This run uses the ASAP7 PDK with modified .lib files. The gates' delay, capacitance and power values were changed, so the results differ from those of the original ASAP7. The other PDK files (.lef, .gds, wire RC) are unchanged.

`src/rtl/aes_pkg.sv`:
```
// Shared AES types, round constants and GF(2^8) helpers for the key-schedule slice.
package aes_pkg;
    localparam int AES_NR = 10;

    typedef logic [31:0]  aes_word_t;
    typedef logic [127:0] aes_key_t;

    localparam logic [7:0] RCON [1:AES_NR] = '{
        8'h01, 8'h02, 8'h04, 8'h08, 8'h10, 8'h20, 8'h40, 8'h80, 8'h1b, 8'h36
    };

    function automatic logic [7:0] gf_xtime(input logic [7:0] a);
        return {a[6:0], 1'b0} ^ (a[7] ? 8'h1b : 8'h00);
    endfunction

    function automatic logic [7:0] gf_mul(input logic [7:0] a, input logic [7:0] b);
        logic [7:0] p;
        logic [7:0] x;
        p = '0;
        x = a;
        for (int i = 0; i < 8; i++) begin
            if (b[i]) p = p ^ x;
            x = gf_xtime(x);
        end
        return p;
    endfunction

    // Round constant for round i; rounds outside 1..AES_NR contribute nothing.
    function automatic logic [7:0] aes_rcon(input logic [3:0] i);
        logic [7:0] r;
        r = '0;
        for (int k = 1; k <= AES_NR; k++) begin
            if (i == 4'(k)) r = RCON[k];
        end
        return r;
    endfunction
endpackage

```
`src/rtl/aes_inv_mix_col.sv`:
```
// InvMixColumns on one 32-bit state column, byte 0 in bits [31:24].
module aes_inv_mix_col
    import aes_pkg::*;
(
    input  aes_word_t col,
    output aes_word_t mixed
);
    logic [7:0] a0, a1, a2, a3;

    assign {a0, a1, a2, a3} = col;

    assign mixed[31:24] = gf_mul(a0, 8'h0e) ^ gf_mul(a1, 8'h0b) ^ gf_mul(a2, 8'h0d) ^ gf_mul(a3, 8'h09);
    assign mixed[23:16] = gf_mul(a0, 8'h09) ^ gf_mul(a1, 8'h0e) ^ gf_mul(a2, 8'h0b) ^ gf_mul(a3, 8'h0d);
    assign mixed[15:8]  = gf_mul(a0, 8'h0d) ^ gf_mul(a1, 8'h09) ^ gf_mul(a2, 8'h0e) ^ gf_mul(a3, 8'h0b);
    assign mixed[7:0]   = gf_mul(a0, 8'h0b) ^ gf_mul(a1, 8'h0d) ^ gf_mul(a2, 8'h09) ^ gf_mul(a3, 8'h0e);
endmodule

```
`src/rtl/aes_sbox.sv`:
```
// AES forward S-box: multiplicative inverse in GF(2^8) followed by the affine transform.
module aes_sbox
    import aes_pkg::*;
(
    input  logic [7:0] a,
    output logic [7:0] y
);
    logic [7:0] sq;
    logic [7:0] inv;

    // a^254 by square-and-multiply; zero maps to zero as required.
    always_comb begin
        sq  = a;
        inv = 8'h01;
        for (int i = 1; i < 8; i++) begin
            sq  = gf_mul(sq, sq);
            inv = gf_mul(inv, sq);
        end
        y = inv ^ {inv[6:0], inv[7]} ^ {inv[5:0], inv[7:6]} ^ {inv[4:0], inv[7:5]}
                ^ {inv[3:0], inv[7:4]} ^ 8'h63;
    end
endmodule

```
`src/rtl/aes_128_key_inv.sv`:
```
// Inverse AES-128 key schedule: loads the round-10 key and streams round keys 10..0,
// deriving each previous key on the fly from a single key register.
module aes_128_key_inv
    import aes_pkg::*;
#(
    parameter bit EQ_INV = 1'b0
) (
    input  logic       clk,
    input  logic       rst,
    input  logic       key_vld_i,
    input  aes_key_t   key_i,
    output logic       key_rdy_o,
    output logic       rk_vld_o,
    input  logic       rk_rdy_i,
    output aes_key_t   rk_o,
    output logic [3:0] rk_idx_o,
    output logic       rk_last_o
);
    typedef enum logic {IDLE, RUN} state_t;

    state_t     state;
    aes_key_t   key_q;
    logic [3:0] idx_q;
    logic       vld_q;

    aes_word_t  w0, w1, w2, w3;
    aes_word_t  p0, p1, p2, p3;
    aes_word_t  rot;
    aes_word_t  sub;
    aes_key_t   prev_key;

    assign {w0, w1, w2, w3} = key_q;
    assign p3  = w3 ^ w2;
    assign p2  = w2 ^ w1;
    assign p1  = w1 ^ w0;
    assign rot = {p3[23:0], p3[31:24]};
    assign p0  = w0 ^ sub ^ {aes_rcon(idx_q), 24'h0};
    assign prev_key = {p0, p1, p2, p3};

    for (genvar g = 0; g < 4; g++) begin : g_sbox
        aes_sbox u_sbox (
            .a (rot[8*g +: 8]),
            .y (sub[8*g +: 8])
        );
    end

    always_ff @(posedge clk) begin
        if (rst) begin
            state <= IDLE;
            vld_q <= 1'b0;
            key_q <= '0;
            idx_q <= '0;
        end else begin
            case (state)
                IDLE: begin
                    if (key_vld_i) begin
                        state <= RUN;
                        vld_q <= 1'b1;
                        key_q <= key_i;
                        idx_q <= 4'(AES_NR);
                    end
                end
                RUN: begin
                    if (rk_rdy_i) begin
                        if (idx_q == 4'd0) begin
                            state <= IDLE;
                            vld_q <= 1'b0;
                        end else begin
                            key_q <= prev_key;
                            idx_q <= idx_q - 4'd1;
                        end
                    end
                end
                default: state <= IDLE;
            endcase
        end
    end

    assign key_rdy_o = (state == IDLE) && !rst;
    assign rk_vld_o  = vld_q;
    assign rk_idx_o  = idx_q;
    assign rk_last_o = vld_q && (idx_q == 4'd0);

    // The first and last keys feed AddRoundKey directly, so they bypass InvMixColumns.
    if (EQ_INV) begin : g_eq
        aes_key_t imc;
        for (genvar c = 0; c < 4; c++) begin : g_col
            aes_inv_mix_col u_imc (
                .col   (key_q[32*c +: 32]),
                .mixed (imc[32*c +: 32])
            );
        end
        assign rk_o = (idx_q != 4'd0 && idx_q != 4'(AES_NR)) ? imc : key_q;
    end else begin : g_raw
        assign rk_o = key_q;
    end
endmodule

```
`config.mk`:
```
export PLATFORM = asap7
export DESIGN_NAME = aes_128_key_inv
export DESIGN_NICKNAME = d
export VERILOG_FILES = /design/src/rtl/aes_pkg.sv /design/src/rtl/aes_inv_mix_col.sv /design/src/rtl/aes_sbox.sv /design/src/rtl/aes_128_key_inv.sv
export SDC_FILE = /design/constraint.sdc
export NUM_CORES = 2
export LEC_CHECK = 0
export ABC_AREA = 0
export BUFFER_PORTS_ARGS = -buffer_cell BUFx2_ASAP7_75t_R
export CELL_PAD_IN_SITES_DETAIL_PLACEMENT = 0
export CELL_PAD_IN_SITES_GLOBAL_PLACEMENT = 2
export CORE_MARGIN = 0.75
export CORE_UTILIZATION = 39
export CORNER = WC
export DETAILED_ROUTE_END_ITERATION = 10
export PLACE_DENSITY = 0.78
export SLEW_MARGIN = 10
export SYNTH_ARGS = -nofsm -noshare
export SYNTH_HDL_FRONTEND = slang
export SYNTH_SLANG_ARGS = --single-unit
export TNS_END_PERCENT = 5
export WC_NLDM_LIB_FILES = /design/modified/asap7sc7p5t_AO_RVT_SS_nldm_211120.lib /design/modified/asap7sc7p5t_INVBUF_RVT_SS_nldm_220122.lib /design/modified/asap7sc7p5t_OA_RVT_SS_nldm_211120.lib /design/modified/asap7sc7p5t_SIMPLE_RVT_SS_nldm_211120.lib /design/modified/asap7sc7p5t_SEQ_RVT_SS_nldm_220123.lib
```
`constraint.sdc`:
```
# times in ps, capacitances in fF
create_clock -name clk -period 3580 [get_ports clk]
set_input_delay 179 -clock clk [delete_from_list [all_inputs] [get_ports clk]]
set_output_delay 179 -clock clk [all_outputs]
set_load 2 [all_outputs]
```
`asap7_excerpts/config.mk`:
```
# From asap7/config.mk (excerpt)
# A value set with ?= is a default, which the design's own settings replace.
export DONT_USE_CELLS          = *x1p*_ASAP7* *xp*_ASAP7*
export DONT_USE_CELLS          += SDF* ICG*
export PLACE_DENSITY ?= 0.60
export MIN_ROUTING_LAYER       ?= M2
export MIN_CLK_ROUTING_LAYER   ?= M4
export MAX_ROUTING_LAYER       ?= M7
```
`asap7_excerpts/tech.lef`:
```
# From asap7/lef/asap7_tech_1x_201209.lef (excerpt)
LAYER M2
  TYPE ROUTING ;
  DIRECTION HORIZONTAL ;
  WIDTH 0.018 ;
  PITCH 0.045 0.036 ;
END M2
LAYER M3
  TYPE ROUTING ;
  DIRECTION VERTICAL ;
  PITCH 0.036 ;
  WIDTH 0.018 ;
END M3
LAYER M4
  TYPE ROUTING ;
  DIRECTION HORIZONTAL ;
  PITCH 0.048 ;
  WIDTH 0.024 ;
END M4
LAYER M5
  TYPE ROUTING ;
  DIRECTION VERTICAL ;
  PITCH 0.048 ;
  WIDTH 0.024 ;
END M5
LAYER M6
  TYPE ROUTING ;
  DIRECTION HORIZONTAL ;
  PITCH 0.064 ;
  WIDTH 0.032 ;
END M6
LAYER M7
  TYPE ROUTING ;
  DIRECTION VERTICAL ;
  PITCH 0.064 ;
  WIDTH 0.032 ;
  TYPE ROUTING ;
  DIRECTION VERTICAL ;
END M7
# From asap7/lef/asap7sc7p5t_28_R_1x_220121a.lef (excerpt)
SITE asap7sc7p5t
  CLASS CORE ;
  SIZE 0.054 BY 0.270 ;
END asap7sc7p5t
```
`asap7_excerpts/setRC.tcl`:
```
# From asap7/setRC.tcl (excerpt)
# Resistance in kohm and capacitance in fF, per um of wire. Final timing uses extracted values instead.
set_layer_rc -layer M2 -resistance 4.62311E-02 -capacitance 1.84542E-01
set_layer_rc -layer M3 -resistance 3.63251E-02 -capacitance 1.53955E-01
set_layer_rc -layer M4 -resistance 2.03083E-02 -capacitance 1.89434E-01
set_layer_rc -layer M5 -resistance 1.93005E-02 -capacitance 1.71593E-01
set_layer_rc -layer M6 -resistance 1.18619E-02 -capacitance 1.76146E-01
set_layer_rc -layer M7 -resistance 1.25311E-02 -capacitance 1.47030E-01
set_wire_rc -signal -resistance 3.23151E-02 -capacitance 1.73323E-01
set_wire_rc -clock -resistance 5.13971E-02 -capacitance 1.44549E-01
```
`asap7_excerpts/modified/cells.lib`:
```
/* modified .lib: these are not the original PDK's values */
/* Excerpt of the modified library that the flow read. It holds, for a selection of cell families,
   the type with the most total area after synthesis. It also covers part of the worst setup path
   after layout. Some of that path's arcs have their delay table, with only the index points near
   the path's slews and loads. Of an arc's conditions, only those that set its delay on the path are
   kept. Further tables are examples, with their first few index points only. All files have the
   units and conditions of the first. Everything else is left out. */
/* /design/modified/asap7sc7p5t_AO_RVT_SS_nldm_211120.lib (modified) */
library (asap7sc7p5t_AO_RVT_SS_nldm_211120) {
  delay_model : table_lookup;
  capacitive_load_unit (1,ff);
  leakage_power_unit : "1pW";
  time_unit : "1ps";
  voltage_unit : "1V";
  nom_voltage : 0.63;
  lu_table_template (delay_template_7x7_x1) {
    variable_1 : input_net_transition;
    variable_2 : total_output_net_capacitance;
  }
  power_lut_template (power_template_7x7_x1) {
    variable_1 : input_transition_time;
    variable_2 : total_output_net_capacitance;
  }
  cell (AO21x1_ASAP7_75t_R) {
    area : 0.08748;
    leakage_power () {
      value : 877.564;
    }
    pin (Y) {
      direction : output;
      function : "(A1 * A2) + (B)";
      timing () {
        related_pin : "A2";
        timing_sense : positive_unate;
        timing_type : combinational;
        cell_fall (delay_template_7x7_x1) {
          index_1 ("10, 20, 40, 80");
          index_2 ("0.72, 1.44");
          values ( \
            "25.6395, 29.5832", \
            "28.1232, 32.0576", \
            "33.0689, 36.9512", \
            "39.8157, 44.0111" \
          );
        }
      }
      internal_power () {
        related_pin : "B";
        when : "(!A1 * !A2)";
        rise_power (power_template_7x7_x1) {
          index_1 ("5, 10, 20");
          index_2 ("0.72, 1.44");
          values ( \
            "0.127979, 0.132178", \
            "0.124272, 0.128633", \
            "0.117456, 0.121315" \
          );
        }
      }
    }
    pin (A1) {
      direction : input;
      capacitance : 0.4682;
      rise_capacitance : 0.4682;
      fall_capacitance : 0.461425;
    }
    pin (A2) {
      direction : input;
      capacitance : 0.480709;
      rise_capacitance : 0.480493;
      fall_capacitance : 0.480709;
    }
    pin (B) {
      direction : input;
      capacitance : 0.481518;
      rise_capacitance : 0.47806;
      fall_capacitance : 0.481518;
    }
  }
}
/* /design/modified/asap7sc7p5t_INVBUF_RVT_SS_nldm_220122.lib (modified) */
library (asap7sc7p5t_INVBUF_RVT_SS_nldm_211120) {
  lu_table_template (delay_template_7x7_x1) {
    variable_1 : input_net_transition;
    variable_2 : total_output_net_capacitance;
  }
  cell (BUFx2_ASAP7_75t_R) {
    area : 0.0729;
    leakage_power () {
      value : 810.937;
    }
    pin (Y) {
      direction : output;
      function : "A";
    }
    pin (A) {
      direction : input;
      capacitance : 0.359615;
      rise_capacitance : 0.359615;
      fall_capacitance : 0.359526;
    }
  }
  cell (BUFx6f_ASAP7_75t_R) {
    area : 0.1458;
    pin (Y) {
      direction : output;
      function : "A";
      timing () {
        related_pin : "A";
        timing_sense : positive_unate;
        timing_type : combinational;
        cell_fall (delay_template_7x7_x1) {
          index_1 ("40, 80");
          index_2 ("2.88, 5.76");
          values ( \
            "33.9044, 37.1414", \
            "43.5297, 47.0101" \
          );
        }
      }
    }
    pin (A) {
      direction : input;
      capacitance : 0.79466;
      rise_capacitance : 0.79466;
      fall_capacitance : 0.793794;
    }
  }
  cell (INVx1_ASAP7_75t_R) {
    area : 0.04374;
    leakage_power () {
      value : 622.299;
    }
    pin (Y) {
      direction : output;
      function : "!A";
      timing () {
        related_pin : "A";
        timing_sense : negative_unate;
        timing_type : combinational;
        cell_rise (delay_template_7x7_x1) {
          index_1 ("5, 10");
          index_2 ("0.72, 1.44");
          values ( \
            "8.2469, 12.1373", \
            "9.71556, 13.6328" \
          );
        }
      }
    }
    pin (A) {
      direction : input;
      capacitance : 0.538252;
      rise_capacitance : 0.538252;
      fall_capacitance : 0.537644;
    }
  }
}
/* /design/modified/asap7sc7p5t_OA_RVT_SS_nldm_211120.lib (modified) */
library (asap7sc7p5t_OA_RVT_SS_nldm_211120) {
  lu_table_template (delay_template_7x7_x1) {
    variable_1 : input_net_transition;
    variable_2 : total_output_net_capacitance;
  }
  cell (OA211x2_ASAP7_75t_R) {
    area : 0.11664;
    pin (Y) {
      direction : output;
      function : "(A1 * B * C) + (A2 * B * C)";
      timing () {
        related_pin : "A2";
        timing_sense : positive_unate;
        timing_type : combinational;
        cell_fall (delay_template_7x7_x1) {
          index_1 ("20, 40");
          index_2 ("1.44, 2.88");
          values ( \
            "52.9773, 59.1395", \
            "58.8322, 64.9939" \
          );
        }
      }
    }
    pin (A1) {
      direction : input;
      capacitance : 0.488719;
      rise_capacitance : 0.486058;
      fall_capacitance : 0.488719;
    }
    pin (A2) {
      direction : input;
      capacitance : 0.519915;
      rise_capacitance : 0.519915;
      fall_capacitance : 0.519429;
    }
    pin (B) {
      direction : input;
      capacitance : 0.394137;
      rise_capacitance : 0.394137;
      fall_capacitance : 0.38873;
    }
    pin (C) {
      direction : input;
      capacitance : 0.405168;
      rise_capacitance : 0.405168;
      fall_capacitance : 0.397731;
    }
  }
  cell (OA21x2_ASAP7_75t_R) {
    area : 0.10206;
    leakage_power () {
      value : 1497.41;
    }
    pin (Y) {
      direction : output;
      function : "(A1 * B) + (A2 * B)";
    }
    pin (A1) {
      direction : input;
      capacitance : 0.554045;
      rise_capacitance : 0.548997;
      fall_capacitance : 0.554045;
    }
    pin (A2) {
      direction : input;
      capacitance : 0.586358;
      rise_capacitance : 0.586358;
      fall_capacitance : 0.585517;
    }
    pin (B) {
      direction : input;
      capacitance : 0.574137;
      rise_capacitance : 0.574137;
      fall_capacitance : 0.567591;
    }
  }
}
/* /design/modified/asap7sc7p5t_SIMPLE_RVT_SS_nldm_211120.lib (modified) */
library (asap7sc7p5t_SIMPLE_RVT_SS_nldm_211120) {
  lu_table_template (delay_template_7x7_x1) {
    variable_1 : input_net_transition;
    variable_2 : total_output_net_capacitance;
  }
  power_lut_template (power_template_7x7_x1) {
    variable_1 : input_transition_time;
    variable_2 : total_output_net_capacitance;
  }
  cell (AND2x2_ASAP7_75t_R) {
    area : 0.08748;
    leakage_power () {
      value : 948.553;
    }
    pin (Y) {
      direction : output;
      function : "(A * B)";
      timing () {
        related_pin : "B";
        timing_sense : positive_unate;
        timing_type : combinational;
        cell_rise (delay_template_7x7_x1) {
          index_1 ("40, 80, 160");
          index_2 ("1.44, 2.88");
          values ( \
            "28.5828, 32.7025", \
            "35.3091, 39.5504", \
            "44.5564, 48.9691" \
          );
        }
      }
      internal_power () {
        related_pin : "B";
        rise_power (power_template_7x7_x1) {
          index_1 ("5, 10, 20");
          index_2 ("1.44, 2.88, 5.76");
          values ( \
            "0.17356, 0.181122, 0.187839", \
            "0.171437, 0.178499, 0.185399", \
            "0.166999, 0.173539, 0.180054" \
          );
        }
      }
    }
    pin (A) {
      direction : input;
      capacitance : 0.380372;
      rise_capacitance : 0.380372;
      fall_capacitance : 0.371581;
    }
    pin (B) {
      direction : input;
      capacitance : 0.41683;
      rise_capacitance : 0.416405;
      fall_capacitance : 0.41683;
    }
  }
  cell (MAJx2_ASAP7_75t_R) {
    area : 0.13122;
    leakage_power () {
      value : 1130.07;
    }
    pin (Y) {
      direction : output;
      function : "(A * B) + (A * C) + (B * C)";
      timing () {
        related_pin : "A";
        timing_sense : positive_unate;
        timing_type : combinational;
        cell_rise (delay_template_7x7_x1) {
          index_1 ("5, 10, 20");
          index_2 ("1.44, 2.88, 5.76");
          values ( \
            "32.6613, 38.7275, 49.2324", \
            "34.2325, 40.2818, 50.7994", \
            "37.5255, 43.5615, 54.0591" \
          );
        }
      }
    }
    pin (A) {
      direction : input;
      capacitance : 0.483616;
      rise_capacitance : 0.483367;
      fall_capacitance : 0.483616;
    }
    pin (B) {
      direction : input;
      capacitance : 0.91022;
      rise_capacitance : 0.902912;
      fall_capacitance : 0.91022;
    }
    pin (C) {
      direction : input;
      capacitance : 0.76788;
      rise_capacitance : 0.76788;
      fall_capacitance : 0.766395;
    }
  }
  cell (NAND2x1_ASAP7_75t_R) {
    area : 0.08748;
    leakage_power () {
      value : 469.154;
    }
    pin (Y) {
      direction : output;
      function : "(!A) + (!B)";
      timing () {
        related_pin : "A";
        timing_sense : negative_unate;
        timing_type : combinational;
        cell_rise (delay_template_7x7_x1) {
          index_1 ("5, 10");
          index_2 ("0.72, 1.44");
          values ( \
            "19.1722, 25.2514", \
            "21.2781, 27.4095" \
          );
        }
      }
    }
    pin (A) {
      direction : input;
      capacitance : 0.749168;
      rise_capacitance : 0.749168;
      fall_capacitance : 0.72286;
    }
    pin (B) {
      direction : input;
      capacitance : 0.7488;
      rise_capacitance : 0.748725;
      fall_capacitance : 0.7488;
    }
  }
  cell (NOR2x1_ASAP7_75t_R) {
    area : 0.08748;
    leakage_power () {
      value : 595.113;
    }
    pin (Y) {
      direction : output;
      function : "(!A * !B)";
      timing () {
        related_pin : "A";
        timing_sense : negative_unate;
        timing_type : combinational;
        cell_rise (delay_template_7x7_x1) {
          index_1 ("5, 10");
          index_2 ("0.72, 1.44, 2.88");
          values ( \
            "13.108, 17.4791, 26.1259", \
            "14.6422, 19.0457, 27.728" \
          );
        }
      }
    }
    pin (A) {
      direction : input;
      capacitance : 0.799174;
      rise_capacitance : 0.776128;
      fall_capacitance : 0.799174;
    }
    pin (B) {
      direction : input;
      capacitance : 0.812306;
      rise_capacitance : 0.812306;
      fall_capacitance : 0.810841;
    }
  }
  cell (OR3x1_ASAP7_75t_R) {
    area : 0.08748;
    leakage_power () {
      value : 889.288;
    }
    pin (Y) {
      direction : output;
      function : "(A) + (B) + (C)";
      timing () {
        related_pin : "A";
        timing_sense : positive_unate;
        timing_type : combinational;
        cell_rise (delay_template_7x7_x1) {
          index_1 ("5, 10");
          index_2 ("0.72, 1.44, 2.88");
          values ( \
            "20.2133, 25.3341, 35.1465", \
            "22.0458, 27.1917, 37.0504" \
          );
        }
      }
    }
    pin (A) {
      direction : input;
      capacitance : 0.494261;
      rise_capacitance : 0.494261;
      fall_capacitance : 0.493595;
    }
    pin (B) {
      direction : input;
      capacitance : 0.459813;
      rise_capacitance : 0.453878;
      fall_capacitance : 0.459813;
    }
    pin (C) {
      direction : input;
      capacitance : 0.460282;
      rise_capacitance : 0.452241;
      fall_capacitance : 0.460282;
    }
  }
  cell (XNOR2x2_ASAP7_75t_R) {
    area : 0.16038;
    leakage_power () {
      value : 2263.17;
    }
    pin (Y) {
      direction : output;
      function : "(A * B) + (!A * !B)";
      timing () {
        related_pin : "A";
        timing_sense : negative_unate;
        timing_type : combinational;
        when : "!B";
        cell_fall (delay_template_7x7_x1) {
          index_1 ("5, 10, 20, 40");
          index_2 ("1.44, 2.88, 5.76");
          values ( \
            "71.5819, 79.4364, 92.1283", \
            "74.0556, 81.9237, 94.6324", \
            "78.9054, 86.7601, 99.4332", \
            "87.5947, 95.4302, 108.117" \
          );
        }
      }
      internal_power () {
        related_pin : "B";
        when : "!A";
        rise_power (power_template_7x7_x1) {
          index_1 ("5, 10");
          index_2 ("1.44, 2.88");
          values ( \
            "0.667994, 0.677524", \
            "0.661881, 0.671211" \
          );
        }
      }
    }
    pin (A) {
      direction : input;
      capacitance : 0.911213;
      rise_capacitance : 0.910391;
      fall_capacitance : 0.911213;
    }
    pin (B) {
      direction : input;
      capacitance : 0.867379;
      rise_capacitance : 0.867379;
      fall_capacitance : 0.781384;
    }
  }
}
/* /design/modified/asap7sc7p5t_SEQ_RVT_SS_nldm_220123.lib (modified) */
library (asap7sc7p5t_SEQ_RVT_SS_nldm_220123) {
  lu_table_template (delay_template_7x7) {
    variable_1 : input_net_transition;
    variable_2 : total_output_net_capacitance;
  }
  cell (DFFHQNx1_ASAP7_75t_R) {
    area : 0.2916;
    leakage_power () {
      value : 1668.57;
    }
    pin (QN) {
      direction : output;
      function : "IQN";
      timing () {
        related_pin : "CLK";
        timing_sense : non_unate;
        timing_type : rising_edge;
        cell_fall (delay_template_7x7) {
          index_1 ("5, 10, 20, 40");
          index_2 ("1.44, 2.88, 5.76");
          values ( \
            "96.5644, 112.912, 136.711", \
            "98.8251, 115.189, 138.995", \
            "103.349, 119.701, 143.516", \
            "111.883, 128.239, 152.059" \
          );
        }
      }
    }
    pin (CLK) {
      direction : input;
      capacitance : 0.352844;
      rise_capacitance : 0.352788;
      fall_capacitance : 0.352844;
    }
    pin (D) {
      direction : input;
      capacitance : 0.414534;
      rise_capacitance : 0.414534;
      fall_capacitance : 0.409739;
    }
    ff (IQN,IQNN) {
      clocked_on : "CLK";
      next_state : "!D";
    }
  }
}
```
# results with the modified .lib
[After elaboration in Yosys (flattened, before gate mapping)]
Cells that the tools add are included.
Storage, ports and cells
  register bits after elaboration: 134
  output and inout bits: 135
  logic and storage cells: 1645
Cells by class
  add/subtract/negate cells: 1
  equality and inequality tests: 14
  multiplexer cells: 838
  bitwise operators: 782
  reductions and logical operators: 6
Operators by type and width (count)
  XOR 8 bit: 744
  2-to-1 mux 8 bit: 429
  2-to-1 mux 5 bit: 368
  2-to-1 mux 128 bit: 3
  one-hot mux 128 bit (2 select lines): 1
  XOR 32 bit: 5
  2-to-1 mux 4 bit: 7
  2-to-1 mux 7 bit: 4
  NOT 1 bit (first input constant): 28
  2-to-1 mux 6 bit: 4
  equality test 4 x 3 -> 1 bit (second input constant): 4
  NOT 4 bit: 4
  equality test 4 bit (second input constant): 3
  2-to-1 mux 3 bit: 4
  2-to-1 mux 1 bit: 11
  equality test 4 x 2 -> 1 bit (second input constant): 2
  2-to-1 mux 2 bit: 4
  one-hot mux 4 bit (2 select lines): 1
  != test 2 bit (second input constant): 3
  AND reduction 3 bit: 2
  equality test 4 x 1 -> 1 bit (second input constant): 1
  logical NOT 4 bit: 1
  one-hot mux 1 bit (2 select lines): 2
  subtractor 4 x 1 -> 4 bit (second input constant): 1
  4 further kinds: 5

[Logic depth before layout (Yosys ltp)]
  depth in word-level cells: 138
  mapped depth: 60
  gate-level depth less buffers: 51

[Modules after synthesis]
Synthesis repeated with hierarchy kept, for this count alone.
Unflattened totals
  cell total of the unflattened synthesis: 8222
  area, all modules: 999.226 um^2
By module, submodules not included
  aes_sbox: times used 4, cells an instance 1747, area each 214.486 um^2, sequential area each 0.000 um^2
  aes_128_key_inv: times used 1, cells an instance 1234, area each 141.280 um^2, sequential area each 39.074 um^2

[Least setup slack after synthesis]
Ideal clock, no wire load.
  path type: register to register
  start point: register key_q[61], in the netlist rk_o[61]
  end point: register key_q[97], in the netlist rk_o[97]
  library setup time: 36.1 ps
  arrival time: 3653.2 ps
  data required time: 3543.9 ps
  setup slack: -109.3 ps
  cell stages (with the launch flop): 52
  path buffers: 0
  period minus slack after synthesis: 3689.3 ps
  path through: DFFHQNx1 > XNOR2x1 > XNOR2x2 > XNOR2x1 > XOR2x2 > XNOR2x2 > AO21x2 > XNOR2x1 > XNOR2x1 > XOR2x2 > XNOR2x1 > NAND2x1 > XNOR2x2 > XOR2x2 > OR3x2 > AND3x1 > XNOR2x2 > XNOR2x2 > [... 16 more ...] > XNOR2x2 > XNOR2x1 > XOR2x2 > XNOR2x1 > OR4x2 > OA211x2 > OR3x2 > XNOR2x1 > XNOR2x2 > XNOR2x1 > XNOR2x1 > XNOR2x1 > XNOR2x1 > XNOR2x2 > XOR2x2 > NOR3x1 > AOI21x1 > OA211x2
On the way
  word-level cells in the longest chain between the ends: 134
RTL lines
  start, declared: RTL line aes_128_key_inv.sv:22  | aes_key_t key_q;
  start signal, assigned: RTL line aes_128_key_inv.sv:59  | key_q <= key_i;
  start signal, assigned: RTL line aes_128_key_inv.sv:69  | key_q <= prev_key;
  XOR 32 bit *: RTL line aes_128_key_inv.sv:33  | assign p3 = w3 ^ w2;
  XOR 8 bit or 2-to-1 mux 8 bit (tied branches): RTL line aes_pkg.sv:13, aes_pkg.sv:22
  XOR 8 bit, on equally long branches: RTL line aes_pkg.sv:22, aes_pkg.sv:13
  2-to-1 mux 8 bit or XOR 8 bit (tied branches): RTL line aes_pkg.sv:22  | if (b[i]) p = p ^ x;
  XOR 8 bit or 2-to-1 mux 8 bit (tied branches): RTL line aes_pkg.sv:22
  2-to-1 mux 8 bit or XOR 8 bit (tied branches): RTL line aes_pkg.sv:22
  XOR 8 bit or 2-to-1 mux 8 bit (tied branches): RTL line aes_pkg.sv:22
  2-to-1 mux 8 bit or XOR 8 bit (tied branches): RTL line aes_pkg.sv:22
  [... 115 more ...]
  2-to-1 mux 8 bit *: RTL line aes_pkg.sv:22
  XOR 8 bit (3 in a row): RTL line aes_sbox.sv:19  | y = inv ^ {inv[6:0], inv[7]} ^ {inv[5:0], inv[7:6]} ^ {inv[4:0], inv[7:5]}
  XOR 8 bit *: RTL line aes_sbox.sv:20  | ^ {inv[3:0], inv[7:4]} ^ 8'h63;
  NOT 4 bit (no line) *
  XOR 32 bit * (2 in a row): RTL line aes_128_key_inv.sv:37  | assign p0 = w0 ^ sub ^ {aes_rcon(idx_q), 24'h0};
  2-to-1 mux 128 bit *: RTL line aes_128_key_inv.sv:65  | if (idx_q == 4'd0) begin
  2-to-1 mux 128 bit *: RTL line aes_128_key_inv.sv:64  | if (rk_rdy_i) begin
  one-hot mux 128 bit (2 select lines) *: RTL line aes_128_key_inv.sv:54  | case (state)
Mark *: on every way between the ends. The rest lies on a longest branch, timed or not. The select of a mux whose other input is x is not followed.
A chain may end at the register's enable or synchronous reset.

[Worst setup path after layout]
  start point: register key_q[15], in the netlist rk_o[15]
  end point: register key_q[117], in the netlist rk_o[117]
On the way
  word-level cells in the longest chain between the ends: 135
RTL lines (RTL line)
  XOR 32 bit *: aes_128_key_inv.sv:33
  2-to-1 mux 5 bit or 2-to-1 mux 8 bit (tied branches): aes_pkg.sv:13, aes_pkg.sv:22
  XOR 8 bit, on equally long branches: aes_pkg.sv:13, aes_pkg.sv:22
  XOR 8 bit or 2-to-1 mux 8 bit (tied branches): aes_pkg.sv:22
  2-to-1 mux 8 bit or XOR 8 bit (tied branches): aes_pkg.sv:22
  XOR 8 bit or 2-to-1 mux 8 bit (tied branches): aes_pkg.sv:22
  2-to-1 mux 8 bit or XOR 8 bit (tied branches): aes_pkg.sv:22
  XOR 8 bit or 2-to-1 mux 8 bit (tied branches): aes_pkg.sv:22
  [... 116 more ...]
  2-to-1 mux 8 bit *: aes_pkg.sv:22
  XOR 8 bit (3 in a row): aes_sbox.sv:19
  XOR 8 bit *: aes_sbox.sv:20
  NOT 4 bit (no line) *
  XOR 32 bit * (2 in a row): aes_128_key_inv.sv:37
  2-to-1 mux 128 bit *: aes_128_key_inv.sv:65
  2-to-1 mux 128 bit *: aes_128_key_inv.sv:64
  one-hot mux 128 bit (2 select lines) *: aes_128_key_inv.sv:54
Marks and branches as above.

[Use of the excerpt's cells after synthesis]
Instances and area
  XNOR2x2: count 1810, area 290.288 um^2
  AND2x2: count 948, area 82.931 um^2
  AO21x1: count 509, area 44.527 um^2
  OA21x2: count 388, area 39.599 um^2
  DFFHQNx1: count 134, area 39.074 um^2
  NAND2x1: count 429, area 37.529 um^2
  OA211x2: count 284, area 33.126 um^2
  OR3x1: count 298, area 26.069 um^2
  NOR2x1: count 212, area 18.546 um^2
  BUFx2: count 215, area 15.674 um^2
  INVx1: count 272, area 11.897 um^2
  BUFx6f: count 69, area 10.060 um^2
  MAJx2: count 1, area 0.131 um^2
  types not in the excerpt (47): count 2388, area 330.383 um^2
  total: count 7957, area 979.834 um^2

[Cell delays on the worst setup path of the routed design]
Extracted parasitics: loads include the wires, and delays are computed at the effective capacitance, not at the whole load.
Start of the path
  path type: register to register
  clock arrival at the launching flip-flop: 88.2 ps
Arc by arc
  DFFHQNx1: arc CLK -> QN, transitions rise -> fall, input wire delay 0.0 ps, slew at the input 16.1 ps, fanout 2, load 2.08 fF, cell delay 108.7 ps
  BUFx6f: arc A -> Y, transitions fall -> fall, input wire delay 0.2 ps, slew at the input 59.5 ps, fanout 2, load 1.66 fF, cell delay 37.2 ps
  XOR2x2: arc A -> Y, transitions fall -> rise, input wire delay 0.2 ps, slew at the input 11.6 ps, fanout 4, load 3.94 fF, cell delay 83.6 ps
  XNOR2x2: arc B -> Y, transitions rise -> fall, input wire delay 0.6 ps, slew at the input 53.4 ps, fanout 3, load 2.86 fF, cell delay 97.8 ps
  XOR2x2: arc B -> Y, transitions fall -> fall, input wire delay 0.2 ps, slew at the input 36.9 ps, fanout 2, load 1.45 fF, cell delay 67.7 ps
  OA211x2: arc B -> Y, transitions fall -> fall, input wire delay 0.1 ps, slew at the input 26.3 ps, fanout 2, load 1.64 fF, cell delay 61.2 ps
  OA211x2: arc A1 -> Y, transitions fall -> fall, input wire delay 0.3 ps, slew at the input 25.5 ps, fanout 1, load 0.76 fF, cell delay 51.1 ps
  OA211x2: arc A2 -> Y, transitions fall -> fall, input wire delay 0.1 ps, slew at the input 20.9 ps, fanout 3, load 2.70 fF, cell delay 58.5 ps
  OA21x2: arc A2 -> Y, transitions fall -> fall, input wire delay 0.5 ps, slew at the input 31.3 ps, fanout 2, load 2.22 fF, cell delay 47.0 ps
  XOR2x1: arc A -> Y, transitions fall -> fall, input wire delay 0.2 ps, slew at the input 22.3 ps, fanout 1, load 1.69 fF, cell delay 60.5 ps
  XNOR2x1: arc A -> Y, transitions fall -> fall, input wire delay 0.2 ps, slew at the input 36.5 ps, fanout 1, load 1.55 fF, cell delay 56.6 ps
  XNOR2x1: arc B -> Y, transitions fall -> fall, input wire delay 0.1 ps, slew at the input 38.3 ps, fanout 1, load 1.11 fF, cell delay 55.1 ps
  [... 32 more ...]
  XNOR2x1: arc A -> Y, transitions fall -> fall, input wire delay 0.1 ps, slew at the input 35.2 ps, fanout 2, load 2.81 fF, cell delay 63.9 ps
  XOR2x2: arc B -> Y, transitions fall -> rise, input wire delay 0.7 ps, slew at the input 61.6 ps, fanout 8, load 7.26 fF, cell delay 121.3 ps
  XOR2x1: arc A -> Y, transitions rise -> rise, input wire delay 1.6 ps, slew at the input 87.7 ps, fanout 3, load 2.18 fF, cell delay 79.0 ps
  AND2x2: arc B -> Y, transitions rise -> rise, input wire delay 0.2 ps, slew at the input 72.4 ps, fanout 1, load 1.22 fF, cell delay 33.4 ps
  XNOR2x2: arc A -> Y, transitions rise -> fall, input wire delay 0.1 ps, slew at the input 13.6 ps, fanout 1, load 1.46 fF, cell delay 75.9 ps
  XNOR2x1: arc A -> Y, transitions fall -> rise, input wire delay 0.1 ps, slew at the input 26.4 ps, fanout 1, load 0.98 fF, cell delay 31.9 ps
  XNOR2x2: arc B -> Y, transitions rise -> fall, input wire delay 0.1 ps, slew at the input 40.0 ps, fanout 2, load 2.02 fF, cell delay 89.6 ps
  XOR2x2: arc B -> Y, transitions fall -> rise, input wire delay 0.3 ps, slew at the input 31.0 ps, fanout 2, load 2.04 fF, cell delay 83.7 ps
  XNOR2x2: arc A -> Y, transitions rise -> fall, input wire delay 0.2 ps, slew at the input 34.1 ps, fanout 2, load 3.40 fF, cell delay 94.9 ps
  XNOR2x1: arc A -> Y, transitions fall -> fall, input wire delay 0.6 ps, slew at the input 41.7 ps, fanout 1, load 0.86 fF, cell delay 53.9 ps
  AO21x1: arc A2 -> Y, transitions fall -> fall, input wire delay 0.1 ps, slew at the input 28.9 ps, fanout 1, load 0.58 fF, cell delay 29.6 ps
  OA211x2: arc B -> Y, transitions fall -> fall, input wire delay 0.0 ps, slew at the input 14.7 ps, fanout 1, load 0.49 fF, cell delay 52.3 ps
At the end point
  arrival time: 3692.4 ps
  data required time: 3655.7 ps
  setup slack: -36.7 ps

# results with the modified .lib
==> summary.txt <==
Hold path
  • Min-Delay Path Class: reg2reg

STA
  • Actual slew at the worst max-slew pin: about 240 ps
  • Final Hold Fails: 0
  • Fmax: about 280 MHz
  • RSZ-0062 raised after global routing: yes
  • Post-route clock period utilization: 1.010
  • Final setup margin: -36.71 ps
  • Slew margin rel.: 0.2471
  • Setup violations, final: 23
  • Clk_skew: roughly 14 ps
  • Fin crit period: 3617 ps
  • Slew Limit Fails: 0

Outcome
  • Outcome: finished with violations
  • Failing checks: setup timing

Floorplanning
  • Initial core utilization: 0.3914
  • Die W: between 50 and 60 microns
  • IO Pins: 267
  • Core Area: about 2500 sq um
  • FP Rows: 185
  • Die Area: between 2000 and 3000 sq um
  • Chip height: 51.62 microns

Detailed routing
  • M3 routed wirelength: 14200 microns
  • Total number of vias: a little under 80000
  • DR pass1 iterations: 4
  • Iteration-0 DRC Markers: about 1200
  • Routed wire length: roughly 28000 microns
  • DR DRC count: 0
  • Wl on M2: between 10000 and 15000 microns
  • Antenna viol nets, final: 0
  • Wirelength per Cell: between 2 and 3 microns
  • M4 wire length: approximately 2100 microns
  • DR top layer: M5
  • Vias per cell: between 7 and 8

Clock network
  • Clk buf depth: 2
  • CTS root buffer: BUFx16f
  • Htree depth: 4
  • Later-pin clock latency in the skew report: a little under 90 ps
  • Clk sinks: between 100 and 150
  • Clk pin slew, worst setup/hold paths: between 15 and 20 ps
  • Total CTS buffers: 17
  • Hold buffers post-CTS: 0
  • CTS tree: done

Yosys
  • Synth unique cells: 60
  • Register area share after synthesis: 0.03988
  • Net Count, Synth: a little over 8000
  • Top FF cell, synth: DFFHQNx1
  • Async set-reset flop share out of synthesis: 0
  • Mapped Cells: 7957
  • Flops & latches, synth: between 100 and 150
  • Top post-synthesis cells by area: XNOR2x2 (30%), AND2x2 (8.5%), XNOR2x1 (7.1%)
  • Leading area contributor after synthesis: XNOR2x2
  • Yosys warns: 1
  • Synthesized area: 979.8 sq um
  • Syn avg cell area: roughly 0.12 sq um
  • Synth top area share: 0.2963

Global routing
  • Global-route wire length before repair: approximately 41000 microns
  • Number of global-route vias before repair: between 60000 and 70000
  • Total GRT Usage: 0.1233
  • Largest net degree at the start of global routing: slightly below 90
  • GRT Residual Overflow: 0

Finish
  • Commonest non-fill, non-tap cell in the layout: XNOR2x2
  • Nets: a little over 9000
  • Share of layout cells above drive strength 1: 0.6110
  • Most frequent cells in the layout: XNOR2x2 (1810), BUFx6f (1206), AND2x2 (947)
  • Diodes inserted: 0
  • Area growth, synth to finish: 18.47%

Critical path
  • CP max-delay cell: XOR2x2
  • Data arrival, critical path: approximately 3700 ps
  • WP data required: around 3700 ps
  • Crit start category: flip-flop
  • Critical Path Fanout Max: 9
  • Crit end category: flip-flop
  • Max incr delay on CP: between 100 and 150 ps
  • Most used cell, CP: XNOR2x2
  • Crit path kind: reg2reg

Placement
  • Post-DP HPWL: about 23000 microns
  • Post-Place Worst Slack: -62.21 ps
  • Placer Congestion: between 0.6 and 0.7
  • IO Port Bufs: 266

Flow run
  • Max-cap viol count: 0
-- flip-flops by register name, summed over array words and instances (netlist names) --
register  count
state         1
rk_idx_o      4
rk_vld_o      1
rk_o        128
-- kinds of logic after synthesis --
group	count (synthesis)	synth area share
DFF	134	0.03988
xor gates and xnor gates	2501	0.4155
buffers and inverters	692	0.05582
adders and majority gates	1	0.0001339
and+or+nand+nor	2719	0.2584
AOI/OAI and AO/OA	1910	0.2303
-- cell usage after synthesis (10+ instances only) --
cell / n
XNOR2x2: 1810
AND2x2: 948
AO21x1: 509
NAND2x1: 429
AND3x1: 411
XNOR2x1: 398
OA21x2: 388
OR3x1: 298
OA211x2: 284
XOR2x2: 281
INVx1: 272
BUFx2: 215
NOR2x1: 212
AOI21x1: 156
DFFHQNx1: 134
OAI21x1: 111
AO211x2: 105
AO32x1: 91
OR4x1: 71
NOR3x1: 70
BUFx6f: 69
AOI211x1: 64
AND4x1: 63
NAND3x1: 58
BUFx4f: 56
OR2x2: 53
AOI22x1: 51
AO22x1: 50
AO221x1: 30
BUFx8: 29
BUFx3: 24
OR2x4: 23
AND4x2: 19
OAI22x1: 19
OR4x2: 14
INVx2: 13
OA31x2: 12
XOR2x1: 12
NAND2x2: 11
AND5x1: 10
-- per-stage QoR --
stage / hold slack (ps) / cells / instance area [sq um] / TNS (ps) / util
6_report: 112.1 / 9613 / 1161 / -339.8 / 0.4637
5_1_grt: 117.6 / 9613 / 1161 / -2883 / 0.4637
4_1_cts: 112.4 / 9612 / 1161 / -317.0 / 0.4637
3_5_place_dp: 111.3 / 9518 / 1140 / -857.9 / 0.4556
3_3_place_gp: 109.6 / 9518 / 1140 / -662.8 / 0.4556
2_1_floorplan: 105.5 / 7957 / 979.8 / -1383 / -
-- critical path: cells and delay by family (launching register included) --
family / cells / cell delay, ps
simple gates: 4 / 104
flops: 1 / 109
compound gates: 9 / 437
buf+inv: 4 / 149
xor+xnor: 38 / 2786
-- path summary, 6_finish.rpt --
| check | cells past startpoint | from | to | slack (ps) |
|---|---|---|---|---|
| worst min-delay path | 2 | rk_o[118] | rk_o[118] | 112 |
| worst max register to register | 55 | rk_o[15] | rk_o[117] | -37 |
| worst max-delay path | 55 | rk_o[15] | rk_o[117] | -37 |
| worst min register to register | 2 | rk_o[118] | rk_o[118] | 112 |
-- final cells by class --
| cell class | instances | area (sq um) |
|---|---|---|
| clock buffer | 25 | 10.18 |
| clock inverter | 7 | 0.6124 |
| fill | 12593 | 1342 |
| inverter | 285 | 12.73 |
| multi-input combinational | 7131 | 886.6 |
| sequential | 134 | 39.10 |
| tap | 557 | 16.24 |
| timing repair buffer | 1474 | 195.4 |
-- metal layers --
metal / vias up / global-route usage
M1: 28747 / -
M2: 44021 / 0.2963
M3: 3748 / 0.2620
M4: 287 / 0.02229
M5: 0 / 0.01224
M6: 0 / 0
M7: - / 0
-- timing repair --
| action | in CTS | in global routing |
|---|---|---|
| setup buffers | 61 | 1 |
| resized for setup | 7 | 3 |
| setup endpoints to repair | 31 | 32 |
| cloned | 2 | 0 |
| pin swaps | 163 | 30 |
Power is not shown: default switching activity piles up to over one toggle a cycle in this logic, so the estimate is an artifact.
